$ cat src/rtl/hls_call_pkg.sv
// Shared definitions for the HLS method-call driver: FSM encoding, counter widths and the
// default timing constants reused by other benches.
package hls_call_pkg;

    typedef logic [2:0] state_t;

    localparam state_t ST_IDLE      = 3'd0;
    localparam state_t ST_DELAY     = 3'd1;
    localparam state_t ST_ISSUE     = 3'd2;
    localparam state_t ST_WAIT_DONE = 3'd3;
    localparam state_t ST_CHECK     = 3'd4;
    localparam state_t ST_FINISH    = 3'd5;

    localparam int unsigned CALLS_W             = 16;
    localparam int unsigned TIMER_W             = 32;
    localparam int unsigned DEFAULT_TIMEOUT     = 10000;
    localparam int unsigned DEFAULT_START_DELAY = 100;

    function automatic logic [CALLS_W-1:0] sat_inc(input logic [CALLS_W-1:0] v);
        return (v == '1) ? v : v + 1'b1;
    endfunction

endpackage

$ cat src/rtl/hls_call_timer.sv
// Loadable down-counter that stops at zero and flags it; used for the start delay and the
// per-call timeout.
module hls_call_timer #(
    parameter int unsigned WIDTH = 32
) (
    input  logic             clk,
    input  logic             reset,
    input  logic             load,
    input  logic [WIDTH-1:0] load_value,
    input  logic             dec,
    output logic             zero
);

    logic [WIDTH-1:0] count;

    always_ff @(posedge clk) begin
        if (reset) begin
            count <= '0;
        end else if (load) begin
            count <= load_value;
        end else if (dec && (count != '0)) begin
            count <= count - 1'b1;
        end
    end

    assign zero = (count == '0);

endmodule

$ cat src/rtl/hls_call_driver.sv
// Drives one method of a generated HLS module over req/busy/return, repeating the call
// NUM_CALLS times with a stepped argument and reporting done/pass/timeout.
module hls_call_driver
    import hls_call_pkg::*;
#(
    parameter int unsigned ARG_WIDTH   = 32,
    parameter int unsigned RET_WIDTH   = 32,
    parameter int unsigned START_DELAY = DEFAULT_START_DELAY,
    parameter int unsigned TIMEOUT     = DEFAULT_TIMEOUT,
    parameter int unsigned NUM_CALLS   = 1,
    parameter int unsigned ARG_STEP    = 1
) (
    input  logic                 clk,
    input  logic                 reset,
    input  logic                 start,
    input  logic [ARG_WIDTH-1:0] arg_init,
    input  logic [RET_WIDTH-1:0] expected,
    output logic                 call_req,
    output logic [ARG_WIDTH-1:0] call_arg,
    input  logic                 call_busy,
    input  logic [RET_WIDTH-1:0] call_return,
    output logic [RET_WIDTH-1:0] last_return,
    output logic [CALLS_W-1:0]   calls_done,
    output logic                 done,
    output logic                 pass,
    output logic                 timeout
);

    // Timers fire on their zero flag, so they are loaded with N-1 to expire after N cycles.
    localparam logic [TIMER_W-1:0] DELAY_LOAD =
        (START_DELAY == 0) ? '0 : TIMER_W'(START_DELAY - 1);
    localparam logic [TIMER_W-1:0] TIMEOUT_LOAD =
        (TIMEOUT == 0) ? '0 : TIMER_W'(TIMEOUT - 1);
    localparam logic [ARG_WIDTH-1:0] ARG_INC   = ARG_WIDTH'(ARG_STEP);
    localparam logic [CALLS_W-1:0]   LAST_CALL = CALLS_W'(NUM_CALLS);

    state_t               state;
    state_t               state_next;
    logic [RET_WIDTH-1:0] expected_value;
    logic                 mismatch;
    logic                 mismatch_next;
    logic                 last_call;
    logic                 delay_load;
    logic                 delay_dec;
    logic                 delay_zero;
    logic                 tmo_load;
    logic                 tmo_dec;
    logic                 tmo_zero;

    hls_call_timer #(
        .WIDTH (TIMER_W)
    ) u_delay_timer (
        .clk        (clk),
        .reset      (reset),
        .load       (delay_load),
        .load_value (DELAY_LOAD),
        .dec        (delay_dec),
        .zero       (delay_zero)
    );

    hls_call_timer #(
        .WIDTH (TIMER_W)
    ) u_timeout_timer (
        .clk        (clk),
        .reset      (reset),
        .load       (tmo_load),
        .load_value (TIMEOUT_LOAD),
        .dec        (tmo_dec),
        .zero       (tmo_zero)
    );

    assign delay_dec     = (state == ST_DELAY);
    assign tmo_dec       = (state == ST_ISSUE) || (state == ST_WAIT_DONE);
    assign mismatch_next = mismatch || (last_return != expected_value);
    assign last_call     = (sat_inc(calls_done) == LAST_CALL);

    always_comb begin
        state_next = state;
        delay_load = 1'b0;
        tmo_load   = 1'b0;
        case (state)
            ST_IDLE: begin
                if (start) begin
                    delay_load = 1'b1;
                    if (START_DELAY == 0) begin
                        state_next = ST_ISSUE;
                        tmo_load   = 1'b1;
                    end else begin
                        state_next = ST_DELAY;
                    end
                end
            end
            ST_DELAY: begin
                if (delay_zero) begin
                    state_next = ST_ISSUE;
                    tmo_load   = 1'b1;
                end
            end
            // Progress (ack or completion) takes priority over an expiring timeout.
            ST_ISSUE: begin
                if (call_busy) begin
                    state_next = ST_WAIT_DONE;
                end else if (tmo_zero) begin
                    state_next = ST_FINISH;
                end
            end
            ST_WAIT_DONE: begin
                if (!call_busy) begin
                    state_next = ST_CHECK;
                end else if (tmo_zero) begin
                    state_next = ST_FINISH;
                end
            end
            ST_CHECK: begin
                if (last_call) begin
                    state_next = ST_FINISH;
                end else begin
                    state_next = ST_ISSUE;
                    tmo_load   = 1'b1;
                end
            end
            ST_FINISH: state_next = ST_IDLE;
            default:   state_next = ST_IDLE;
        endcase
    end

    always_ff @(posedge clk) begin
        if (reset) begin
            state          <= ST_IDLE;
            call_req       <= 1'b0;
            call_arg       <= '0;
            expected_value <= '0;
            last_return    <= '0;
            calls_done     <= '0;
            done           <= 1'b0;
            pass           <= 1'b0;
            timeout        <= 1'b0;
            mismatch       <= 1'b0;
        end else begin
            state    <= state_next;
            call_req <= (state_next == ST_ISSUE);
            case (state)
                ST_IDLE: begin
                    if (start) begin
                        call_arg       <= arg_init;
                        expected_value <= expected;
                        calls_done     <= '0;
                        done           <= 1'b0;
                        pass           <= 1'b0;
                        timeout        <= 1'b0;
                        mismatch       <= 1'b0;
                    end
                end
                ST_ISSUE, ST_WAIT_DONE: begin
                    if ((state == ST_WAIT_DONE) && !call_busy) begin
                        last_return <= call_return;
                    end
                    if (state_next == ST_FINISH) begin
                        timeout <= 1'b1;
                        done    <= 1'b1;
                        pass    <= 1'b0;
                    end
                end
                ST_CHECK: begin
                    mismatch   <= mismatch_next;
                    calls_done <= sat_inc(calls_done);
                    if (last_call) begin
                        done <= 1'b1;
                        pass <= !mismatch_next && !timeout;
                    end else begin
                        call_arg <= call_arg + ARG_INC;
                    end
                end
                default: ;
            endcase
        end
    end

endmodule
$ cat config.mk
export PLATFORM = ihp-sg13g2
export DESIGN_NAME = hls_call_driver
export DESIGN_NICKNAME = d
export VERILOG_FILES = /design/src/rtl/hls_call_pkg.sv /design/src/rtl/hls_call_timer.sv /design/src/rtl/hls_call_driver.sv
export SDC_FILE = /design/constraint.sdc
export NUM_CORES = 1
export LEC_CHECK = 0
export BUFFER_PORTS_ARGS = -buffer_cell sg13g2_buf_4
export CORE_AREA = 22 22 304 307
export DETAILED_ROUTE_END_ITERATION = 7
export DIE_AREA = 0 0 326 329
export SETUP_SLACK_MARGIN = 0.1
export SYNTH_ARGS = -nofsm -noshare
export SYNTH_HDL_FRONTEND = slang
export SYNTH_HIERARCHICAL = 1
export SYNTH_SLANG_ARGS = --single-unit
$ cat constraint.sdc
create_clock -name clk -period 4.95 [get_ports clk]
set_clock_uncertainty 0.05 [all_clocks]
set_input_delay 0.495 -clock clk [delete_from_list [all_inputs] [get_ports clk]]
set_output_delay 0.495 -clock clk [all_outputs]
set_load 0.005 [all_outputs]
=== Yosys cells after proc, flatten, opt, wreduce, memory -nomap -nowiden ===
Index checks and enable logic that the tools add are counted.

* Register bits: 184
* Bits of input ports: 100
* Output and inout bits: 84
* Logic and storage cells: 90

* Add/sub/neg operators: 4
* Equality and inequality tests: 13
* Muxes and demuxes: 31
* Reductions and logical operators: 28

{| class="wikitable"
|+ Operator list
! kind !! number
|-
| 32-bit zero test || 2
|-
| 32-bit two-way mux || 2
|-
| 32-bit one-hot mux with 2 select lines || 1
|-
| 32-bit nonzero test || 2
|-
| 32-bit by 1-bit subtractor with 32-bit output (second input constant) || 2
|-
| 32-bit by 1-bit adder with 32-bit output (second input constant) || 1
|-
| 16-bit two-way mux || 2
|-
| 32-bit inequality test || 1
|-
| 16-bit one-hot mux with 2 select lines || 1
|-
| 14-bit two-way mux || 2
|-
| 3-bit two-way mux || 6
|-
| 16-bit by 1-bit adder with 16-bit output (second input constant) || 1
|-
| 16-bit by 1-bit == test with 1-bit output (second input constant) || 1
|-
| 16-bit == test (second input constant) || 1
|-
| 3-bit one-hot mux with 5 select lines || 1
|-
| 7-bit two-way mux || 2
|-
| 3-bit by 2-bit == test with 1-bit output (second input constant) || 3
|-
| 1-bit two-way mux || 9
|-
| 2-bit inequality test (second input constant) || 4
|-
| 2-bit nonzero test || 4
|-
| 3-bit == test (second input constant) || 2
|-
| 1-bit one-hot mux with 2 select lines || 3
|-
| 1-bit one-hot mux with 3 select lines || 2
|-
| 2-bit AND reduction || 3
|-
| other kinds (9) || 18
|}

=== Logic depth before layout (Yosys ltp) ===
Gate-level depths: netlist of the first run.

* Depth after elaboration: 8
* Depth in mapped cells: 15
* Mapped depth without buffers: 11

=== By module ===
Netlist of the first run, hierarchy kept.

{| class="wikitable"
|+ Modules (own cells, without submodules)
! module !! times used !! cells each !! area an instance (µm²) !! sequential area each (µm²)
|-
| hls_call_driver || 1 || 815 || 12277.7 || 5878.7
|-
| hls_call_timer at u_timeout_timer || 1 || 246 || 3708.6 || 1567.6
|-
| hls_call_timer at u_delay_timer || 1 || 231 || 3623.3 || 1567.6
|}

=== Worst setup path before layout of the first run ===
OpenSTA, ideal clock, no wires.

* Path kind: register to register
* Start point: register u_delay_timer.count[21]
* End point: register u_timeout_timer.count[14]
* Library setup time: 0.128 ns
* Arrival time: 1.547 ns
* Data required time: 4.772 ns
* Setup slack: 3.225 ns
* Cell stages (with the launch flop): 13
* Buffers on the path: 3
* Period minus slack after synthesis: 1.725 ns
* Path through: dfrbpq_1 > nor4_2 > and4_1 > nand4_1 > buf_4 > inv_4 > a22oi_1 > inv_1 > inv_1 > buf_1 > buf_1 > o21ai_1 > a21oi_1

* Longest elaborated chain between the ends: 4

{| class="wikitable"
|+ Ends and longest elaborated chain
! what !! line !! RTL
|-
| start: declaration || hls_call_timer.sv:14 || <nowiki>logic [WIDTH-1:0] count;</nowiki>
|-
| start signal: assignment || hls_call_timer.sv:20 || <nowiki>count <= load_value;</nowiki>
|-
| start signal: assignment || hls_call_timer.sv:22 || <nowiki>count <= count - 1'b1;</nowiki>
|-
| 32-bit zero test || hls_call_timer.sv:26 || <nowiki>assign zero = (count == '0);</nowiki>
|-
| net delay_zero || hls_call_driver.sv:45 || <nowiki>logic delay_zero;</nowiki>
|-
| 1-bit two-way mux || hls_call_driver.sv:94 || <nowiki>if (delay_zero) begin</nowiki>
|-
| 1-bit one-hot mux with 2 select lines || hls_call_driver.sv:81 || <nowiki>case (state)</nowiki>
|-
| net tmo_load || hls_call_driver.sv:46 || <nowiki>logic tmo_load;</nowiki>
|-
| 2-bit OR reduction (no source line) || - ||
|-
| end signal: assignment || hls_call_timer.sv:20 ||
|-
| end signal: assignment || hls_call_timer.sv:22 ||
|-
| end: declaration || hls_call_timer.sv:14 ||
|}

The timed path passes the listed nets, and every way through them passes these cells.
A chain may end at the register's enable or synchronous reset.

=== Final worst setup path of the first run ===
* Start point: register calls_done[0]
* End point: register u_timeout_timer.count[17]

* Longest elaborated chain between the ends: 6
* Elaborated cells on any way between the ends: 7
* Classes of those cells: add/sub: 1; eq/ne: 2; mux: 3; reduce/logical: 1

{| class="wikitable"
|+ Ends and longest elaborated chain
! what !! line !! RTL
|-
| start: declaration || hls_call_driver.sv:23 || <nowiki>output logic [CALLS_W-1:0] calls_done,</nowiki>
|-
| start signal: assignment || hls_call_driver.sv:166 || <nowiki>calls_done <= sat_inc(calls_done);</nowiki>
|-
| 16-bit by 1-bit adder with 16-bit output or 16-bit == test (tied branches) || hls_call_pkg.sv:20 || <nowiki>return (v == '1) ? v : v + 1'b1;</nowiki>
|-
| 16-bit two-way mux (*) || - ||
|-
| 16-bit by 1-bit == test with 1-bit output (*) || hls_call_driver.sv:75 || <nowiki>assign last_call = (sat_inc(calls_done) == LAST_CALL);</nowiki>
|-
| 1-bit two-way mux (*) || hls_call_driver.sv:115 || <nowiki>if (last_call) begin</nowiki>
|-
| 1-bit one-hot mux with 2 select lines (*) || hls_call_driver.sv:81 ||
|-
| net tmo_load || hls_call_driver.sv:46 ||
|-
| 2-bit OR reduction (no source line) (*) || - ||
|}

Mark *: on every way through the listed nets, which the timed path passes. The rest lies on a longest branch.

==> results of run 1 <==
==> synth_stat cells (8+ instances only) <==
library cell    n  area (µm²)
a21o_1          8       101.6
buf_8           9       212.3
dfrbpq_1      184        9014
inv_1          48       261.3
or3_1          11       139.7
nor3_1         55       499.0
buf_2          18       163.3
nand3_1        34       308.4
a21oi_1       191        1733
nor4_1         24       261.3
buf_1          53       384.7
nor2_1         71       515.3
nand2b_1       23       208.7
or2_1           9       81.65
nand3b_1        8       101.6
and4_1         10       145.2
buf_4           9       130.6
and3_1          8       101.6
xor2_1         13       188.7
a22oi_1        11       119.3
xnor2_1        58       841.9
nand2_1       182        1321
a221oi_1       19       275.8
o21ai_1       121        1098
nor2b_1        15       136.1
nor4_2         15       326.6
nand4_1        31       337.5
and2_1         29       263.1
==> worst paths after layout <==
kind,endpoint,slack [ns],cells past startpoint
max,u_timeout_timer/count[17]$_SDFFE_PP0P_,2.60,11
min,expected_value[18]$_SDFFE_PP0P_,0.25,2
max reg2reg,u_timeout_timer/count[17]$_SDFFE_PP0P_,2.60,11
min reg2reg,expected_value[18]$_SDFFE_PP0P_,0.25,2
==> registers in the layout, indices dropped and copies added (netlist names) <==
name / count
call_arg: 32
call_req: 1
calls_done: 16
done: 1
expected_value: 32
last_return: 32
mismatch: 1
pass: 1
state: 3
timeout: 1
u_delay_timer/count: 32
u_timeout_timer/count: 32
==> report_power, final <==
group          total, mW  switching, mW  internal [mW]
combinational      0.275          0.151          0.124
sequential          2.13         0.0386           2.09
clock               2.01          0.568           1.44
==> cell usage in the layout, fill, tap and decap left out, types with 24 or more instances in the layout <==
cell	count
tiehi	196
a21oi_1	191
dfrbpq_1	184
buf_4	183
nand2_1	182
o21ai_1	121
buf_1	99
nor2_1	71
xnor2_1	58
inv_1	56
nor3_1	55
tielo	52
buf_16	49
nand3_1	34
nand4_1	31
and2_1	29
nor4_1	24
==> final cells by class <==
cell class                 instances  area share
clock buffer                      49     0.08506
timing repair buffer             282      0.1291
tie                              248     0.06888
clock inverter                     8    0.001666
inverter                          49     0.01042
multi-input combinational        966      0.3599
sequential                       184      0.3450
==> layer usage <==
layer | wire length, µm | share of wire
Metal2 | 24790 | 0.51
Metal3 | 22300 | 0.46
Metal4 | 1595 | 0.033
Metal5 | 0 | 0
==> metrics by stage <==
| step | instances | hold WS [ns] | cell area [µm²] | worst slack [ns] |
|---|---|---|---|---|
| 6_report | 1786 | 0.2520 | 26130 | 2.602 |
| 5_1_grt | 1786 | 0.2036 | 26130 | 2.250 |
| 4_1_cts | 1786 | 0.2557 | 26130 | 2.547 |
| 3_5_place_dp | 1729 | 0.2498 | 23860 | 2.530 |
| 3_3_place_gp | 1729 | 0.2437 | 23860 | 2.650 |
| 2_1_floorplan | 1536 | 0.2307 | 21380 | 3.225 |
==> worst reg2reg max path: cells and delay by family (launching register included) <==
kind | cells | stage delay (ns)
buffers and inverters | 5 | 0.85
xor gates and xnor gates | 1 | 0.18
DFF | 1 | 0.26
AOI/OAI and AO/OA | 3 | 0.34
and+or+nand+nor | 2 | 0.54
==> logic make-up after synthesis <==
logic type | share of synthesized area
AOI/OAI and AO/OA | 0.1712
muxes | 0.004626
other | 0.001480
xor gates and xnor gates | 0.05255
DFF | 0.4597
and+or+nand+nor | 0.2512
buffers and inverters | 0.05931
==> results by group, run 1 <==
Status
  • Status: finished with violations
  • Violated checks: fanout limit

CTS
  • Setup bufs post-CTS: 0
  • Root buffer cell: buf_16
  • CTS Buf Count: 49
  • PostCTS Resize Cnt: 0
  • Max clock buf depth: 3
  • Hold-fix buffers, CTS: 0
  • Sink Count: 184
  • Htree depth: 5
  • CTS tree: built
  • Clock latency on the worst-skew pair: just over 0.3 ns
  • Worst-path clk slew: 0.02 ns

Synth
  • Seq/Total Area, Yosys: 0.4597
  • Netlist cell types: 38
  • Seq cells post-synth: approximately 180
  • Most common flop cell mapped by yosys: dfrbpq_1
  • Mean Syn Cell Area: between 15 and 20 µm²
  • Ys Warns: 5
  • Synth Instances: roughly 1300
  • Cell area after synthesis: 19610 µm²

Layout
  • Layout fillers: 5262
  • Fraction of layout cells with a size suffix above 1: 0.1433
  • Register area: around 9000 µm²
  • Number of diodes: 0
  • Final Core Density: 0.3271
  • Nets: ~1900
  • P&R area growth vs syn: 33.25%
  • Area of the multi-input gates: 9404 µm²

Floorplan
  • Core ar.: between 70000 and 80000 µm²
  • Die width: approximately 330 µm
  • Io pins: between 150 and 200
  • Core Rows: 75
  • Tap Count: 0
  • Initial core utilization: 0.2455
  • Die H: around 330 µm
  • Die area: 107300 µm²

STA
  • RSZ-0062 raised after global routing: no
  • Max transition margin: 0.7740
  • Fin crit share: 0.4743
  • Slew Limit Fails: 0
  • Finish-stage setup viols: 0
  • Fin. Hold Viols: 0
  • Setup tns final: 0 ns
  • Max-fanout violation count: 1
  • Max Freq: approximately 430 MHz
  • Slew of the pin with the lowest slew margin: 0.5668 ns
  • Tmin final: between 2 and 2.5 ns

Worst setup path
  • Cell repeated most along the worst path: buf_1
  • CP delay by family, top: buffers and inverters
  • Buf/Inv on CP: 5
  • Largest stage delay on the critical path: 0.32 ns
  • Crit path kind: reg2reg
  • Crit-path slowest cell: nand3_1
  • Crit end category: flop
  • Cells along the critical path: nand3_1 -> xnor2_1 -> nand2b_1 -> a22oi_1 -> inv_1 -> inv_1 -> buf_1 -> buf_1 -> buf_1 -> o21ai_1 -> a21oi_1
  • Crit. Startpoint: calls_done[0]$_SDFFE_PP0P_
  • Critical path data required time: approximately 5.1 ns
  • Max FO, Critical Path: 8
  • CP Launch Type: flop
  • Worst reg2reg path startpoint: calls_done[0]$_SDFFE_PP0P_
  • Critical path arrival: 2.45 ns

GRT
  • GRT Residual Overflow: 0
  • Layer with the highest usage: Metal2
  • Metal2 usage: 0.1430
  • Initial antenna violation count: 0
  • First-pass GRT wire length: 73240 µm
  • Total track usage: 0.05869
  • Largest net degree at the start of global routing: 17
  • Metal4 usage: 0.0008840
  • Metal3 usage: 0.09587
  • Vias in the first global route: roughly 10000

Routing
  • DRC violation count after routing: 0
  • Final WL: 48680 µm
  • Drt first pass iters: 4
  • Initial DRC count: 495
  • Vias/cell: 5.821
  • Total number of vias: 10397
  • Antenna Nets Post-Route: 0
  • Avg WL per Cell: between 20 and 30 µm

Placement
  • HPWL Detailed: 39520 µm
  • GP Congestion: about 0.59
  • Port Buffers: about 180

Power and ir drop
  • Maximum vdd drop: between 0.003 and 0.004 V
  • Static Leakage: about 3500 nW
  • Pwr/cell area: ~170 nW/µm²
  • Power Total: about 4.4 mW

Min path
  • Min-delay src: expected_value[18]$_SDFFE_PP0P_
  • Hold Path Class: reg2reg

Run
  • Max cap viols: 0
Power figures use the tool's default switching activity.
==> run 2, diff against run 1 <==
Settings changed: ABC_AREA from default to 1, CORE_AREA 22 22 304 307 to 22 22 301 304, DIE_AREA 0 0 326 329 to 0 0 323 326.
Clock period 4.95 ns to 2.3 ns, I/O delays scaled along.
==> results by group, run 2 <==
Status
  • Status: finished with violations (unchanged)
  • Violated checks: fanout limit, setup timing (was fanout limit)

Floorplan
  • Die H: 326 µm (was 329 µm)
  • Io pins: 184 (unchanged)
  • Initial core utilization: 0.2460 (was 0.2455)
  • Tap Count: 0 (unchanged)
  • Die area: 105300 µm² (was 107300 µm²)
  • Die width: 323 µm (was 326 µm)
  • Core Rows: 74 (was 75)
  • Core ar.: 78010 µm² (was 79880 µm²)

Placement
  • Placement Cell Area: 24280 µm² (was 23860 µm²)
  • Port Buffers: 183 (unchanged)
  • GP Congestion: 0.5168 (was 0.5874)
  • HPWL Detailed: 37220 µm (was 39520 µm)
  • Inst Count DP: 1866 (was 1729)

STA
  • Worst setup margin: -0.03382 ns (was 2.602 ns)
  • Fin crit share: 1.015 (was 0.4743)
  • Slew of the pin with the lowest slew margin: 0.3551 ns (was 0.5668 ns)
  • WHS: 0.05205 ns (was 0.2520 ns)
  • Finish-stage setup viols: 5 (was 0)
  • Max-fanout violation count: 1 (unchanged)
  • Fin. Hold Viols: 0 (unchanged)
  • Tmin final: 2.334 ns (was 2.348 ns)
  • Max Freq: 428.5 MHz (was 425.9 MHz)
  • Max transition margin: 0.8584 (was 0.7740)
  • RSZ-0062 raised after global routing: yes (was no)
  • Slew Limit Fails: 0 (unchanged)

Synth
  • Synth Instances: 1345 (was 1292)
  • Seq cells post-synth: 184 (unchanged)
  • Cell taking the most area after synthesis: dfrbpq_1 (unchanged)
  • Synth top area share: 0.4697 (was 0.4597)
  • Seq/Total Area, Yosys: 0.4697 (was 0.4597)
  • Top cells by count, synth: a21oi_1 (243), o21ai_1 (192), dfrbpq_1 (184), inv_1 (158), nand2_1 (151) (was a21oi_1 (191), dfrbpq_1 (184), nand2_1 (182), o21ai_1 (121), nor2_1 (71))
  • Cell area after synthesis: 19190 µm² (was 19610 µm²)
  • Most common flop cell mapped by yosys: dfrbpq_1 (unchanged)
  • Ranking of synthesized cells by area: dfrbpq_1 (47%), a21oi_1 (11%), o21ai_1 (9.1%), nand2_1 (5.7%), inv_1 (4.5%) (was dfrbpq_1 (46%), a21oi_1 (8.8%), nand2_1 (6.7%), o21ai_1 (5.6%), xnor2_1 (4.3%))
  • Mean Syn Cell Area: 14.27 µm² (was 15.18 µm²)
  • Netlist cell types: 36 (was 38)
  • Ys Warns: 5 (unchanged)
  • Count leader, synth: a21oi_1 (unchanged)

Run
  • Max cap viols: 0 (unchanged)

CTS
  • Clock latency on the worst-skew pair: 0.29 ns (was 0.31 ns)
  • Htree depth: 5 (unchanged)
  • CTS tree: built (unchanged)
  • Hold-fix buffers, CTS: 0 (unchanged)
  • Sink Count: 184 (unchanged)
  • Worst-path clk slew: 0.02 ns (about the same)
  • Max clock buf depth: 3 (unchanged)
  • Root buffer cell: buf_16 (unchanged)
  • CTS Buf Count: 49 (unchanged)

Worst setup path
  • CP Launch Type: flop (unchanged)
  • Crit path kind: reg2reg (unchanged)
  • Cells along the critical path: inv_8 -> nor3_2 -> nand4_1 -> nor3_2 -> nand4_1 -> buf_2 -> nor3_2 -> nand4_1 -> nor3_2 -> nand4_1 -> nor3_2 -> nand3_1 -> nor3_2 -> nand2b_1 -> nand3_1 -> nand2b_1 -> a21oi_2 (was nand3_1 -> xnor2_1 -> nand2b_1 -> a22oi_1 -> inv_1 -> inv_1 -> buf_1 -> buf_1 -> buf_1 -> o21ai_1 -> a21oi_1)
  • Crit end category: flop (unchanged)
  • Max FO, Critical Path: 5 (was 8)
  • Crit-path slowest cell: dfrbpq_2 (was nand3_1)
  • Largest stage delay on the critical path: 0.21 ns (was 0.32 ns)
  • Critical path data required time: 2.42 ns (was 5.06 ns)
  • CP delay by family, top: simple AND/OR/NAND/NOR gates (was buffers and inverters)
  • Critical path arrival: 2.45 ns (about the same)
  • Buf/Inv on CP: 2 (was 5)
  • Cell repeated most along the worst path: nor3_2 (was buf_1)

Routing
  • Avg WL per Cell: 24.04 µm (was 27.26 µm)
  • WL Metal2: 25590 µm (was 24790 µm)
  • Initial DRC count: 415 (was 495)
  • Antenna Nets Post-Route: 0 (unchanged)
  • Final WL: 48270 µm (was 48680 µm)
  • Routed wl Metal4: 1196 µm (was 1595 µm)
  • Total number of vias: 10688 (was 10397)
  • Vias/cell: 5.323 (was 5.821)
  • DRC violation count after routing: 0 (unchanged)
  • Drt first pass iters: 4 (unchanged)
  • Metal3 wire len: 21490 µm (was 22300 µm)

GRT
  • Total track usage: 0.05851 (was 0.05869)
  • First-pass GRT wire length: 72910 µm (was 73240 µm)
  • Vias in the first global route: 10714 (was 10165)
  • Initial antenna violation count: 0 (unchanged)
  • GRT Residual Overflow: 0 (unchanged)
  • Largest net degree at the start of global routing: 17 (unchanged)

Layout
  • Final Core Density: 0.3574 (was 0.3271)
  • P&R area growth vs syn: 45.29% (was 33.25%)
  • Commonest non-fill, non-tap cell in the layout: a21oi_1 (was tiehi)
  • Fraction of layout cells with a size suffix above 1: 0.1967 (was 0.1433)
  • Most frequent cells in the layout: a21oi_1 (226), tiehi (196), o21ai_1 (192) (was tiehi (196), a21oi_1 (191), dfrbpq_1 (184))
  • Layout fillers: 5031 (was 5262)
  • Number of diodes: 0 (unchanged)
  • Non-filler instance count after layout: 2008 (was 1786)
  • Nets: 2100 (was 1880)
  • Design area: 27880 µm² (was 26130 µm²)

Power and ir drop
  • Pwr/cell area: 352.5 nW/µm² (was 168.8 nW/µm²)
  • Reg power frac: 0.471 (was 0.482)
  • Clock network power share: 0.443 (was 0.456)
  • Maximum vdd drop: 0.005804 V (was 0.003846 V)
  • Static Leakage: 3318 nW (was 3501 nW)
  • Switching part of the total: 0.1813 (was 0.1717)
  • NetSw: 1.782 mW (was 757.5 µW)
  • Logic pwr share: 0.086 (was 0.062)
  • P_int: 8.043 mW (was 3.650 mW)

Min path
  • Hold Path Class: in2reg (was reg2reg)
-- run 2: cell count changes after synthesis, moves of 15 or more --
cell / before / now
and2_1: 29 / 4
xnor2_1: 58 / 27
o21ai_1: 121 / 192
inv_1: 48 / 158
a21oi_1: 191 / 243
buf_2: 18 / 2
nor2_1: 71 / 93
nand2_1: 182 / 151
nor4_2: 15 / 0
-- run 2: worst paths after layout --
check	from	to	slack (ns)	depth (start not counted)
hold / removal	expected[7]	expected_value[7]$_SDFFE_PP0P_	0.05	3
hold reg to reg	u_timeout_timer/count[29]$_SDFFE_PP0P_	u_timeout_timer/count[29]$_SDFFE_PP0P_	0.25	2
setup reg to reg	call_arg[2]$_SDFFE_PP0P_	call_arg[30]$_SDFFE_PP0P_	-0.03	17
setup / recovery	call_arg[2]$_SDFFE_PP0P_	call_arg[30]$_SDFFE_PP0P_	-0.03	17
-- run 2: kinds of logic (layout without fill, tap and decap cells) --
family                 Yosys count  count (layout)  synth area share
AO/OA/AOI/OAI                  452             452            0.2170
AND/OR/NAND/NOR                423             423            0.1884
buffers and inverters          234             653           0.08690
flip-flops                     184             184            0.4697
XOR/XNOR                        47              47           0.03555
other                            4             248          0.001513
multiplexers                     1               1         0.0009455
-- run 2: layout make-up --
| class | count | area (µm²) | area share |
|---|---|---|---|
| Clock inverter | 8 | 43.55 | 0.001562 |
| Inverter | 164 | 945.3 | 0.03391 |
| Multi-Input combinational cell | 923 | 8722 | 0.3128 |
| Timing Repair Buffer | 430 | 5100 | 0.1829 |
| Sequential cell | 184 | 9032 | 0.3240 |
| Clock buffer | 51 | 2237 | 0.08024 |
| Tie cell | 248 | 1800 | 0.06456 |
-- run 2: layer usage --
metal / share of wire / vias up / global-route usage
Metal5: 0 / - / 0
Metal3: 0.45 / 191 / 0.09592
Metal2: 0.53 / 4758 / 0.1407
Metal1: - / 5739 / -
Metal4: 0.025 / 0 / 0.001655
-- run 2: timing repair --
| action | 4_1_cts | 5_1_grt |
|---|---|---|
| setup endpoints to repair | 67 | 87 |
| pin swaps | 8 | 48 |
| endpoints found under the hold margin | 0 | 0 |
| setup buffers | 38 | 45 |
| resized for setup | 21 | 109 |
| gates cloned | 0 | 0 |
-- run 2: power by group through the flow --
stage / Combinational, mW / Sequential (mW) / Clock (mW)
floorplan: 0.447 / 4.63 / 0
global placement: 0.722 / 4.65 / 0
detailed placement: 0.737 / 4.66 / 0
CTS: 0.750 / 4.63 / 4.42
global route: 0.943 / 4.64 / 4.56
finish: 0.845 / 4.63 / 4.36
-- run 2: per-stage QoR --
step	power [mW]	worst slack, ns	TNS (ns)
after floorplan	5.081	-0.1782	-0.8208
after global placement	5.374	0.007784	0
after detailed placement	5.393	-0.06211	-0.7212
after CTS	9.792	-0.01032	-0.01710
after global routing	10.14	-0.2619	-4.470
final	9.828	-0.03382	-0.08010
-- run 2: tightest hold or removal path: cells and delay by family --
kind                   cells  cell delay [ns]
AOI/OAI and AO/OA          1             0.05
buffers and inverters      2             0.09
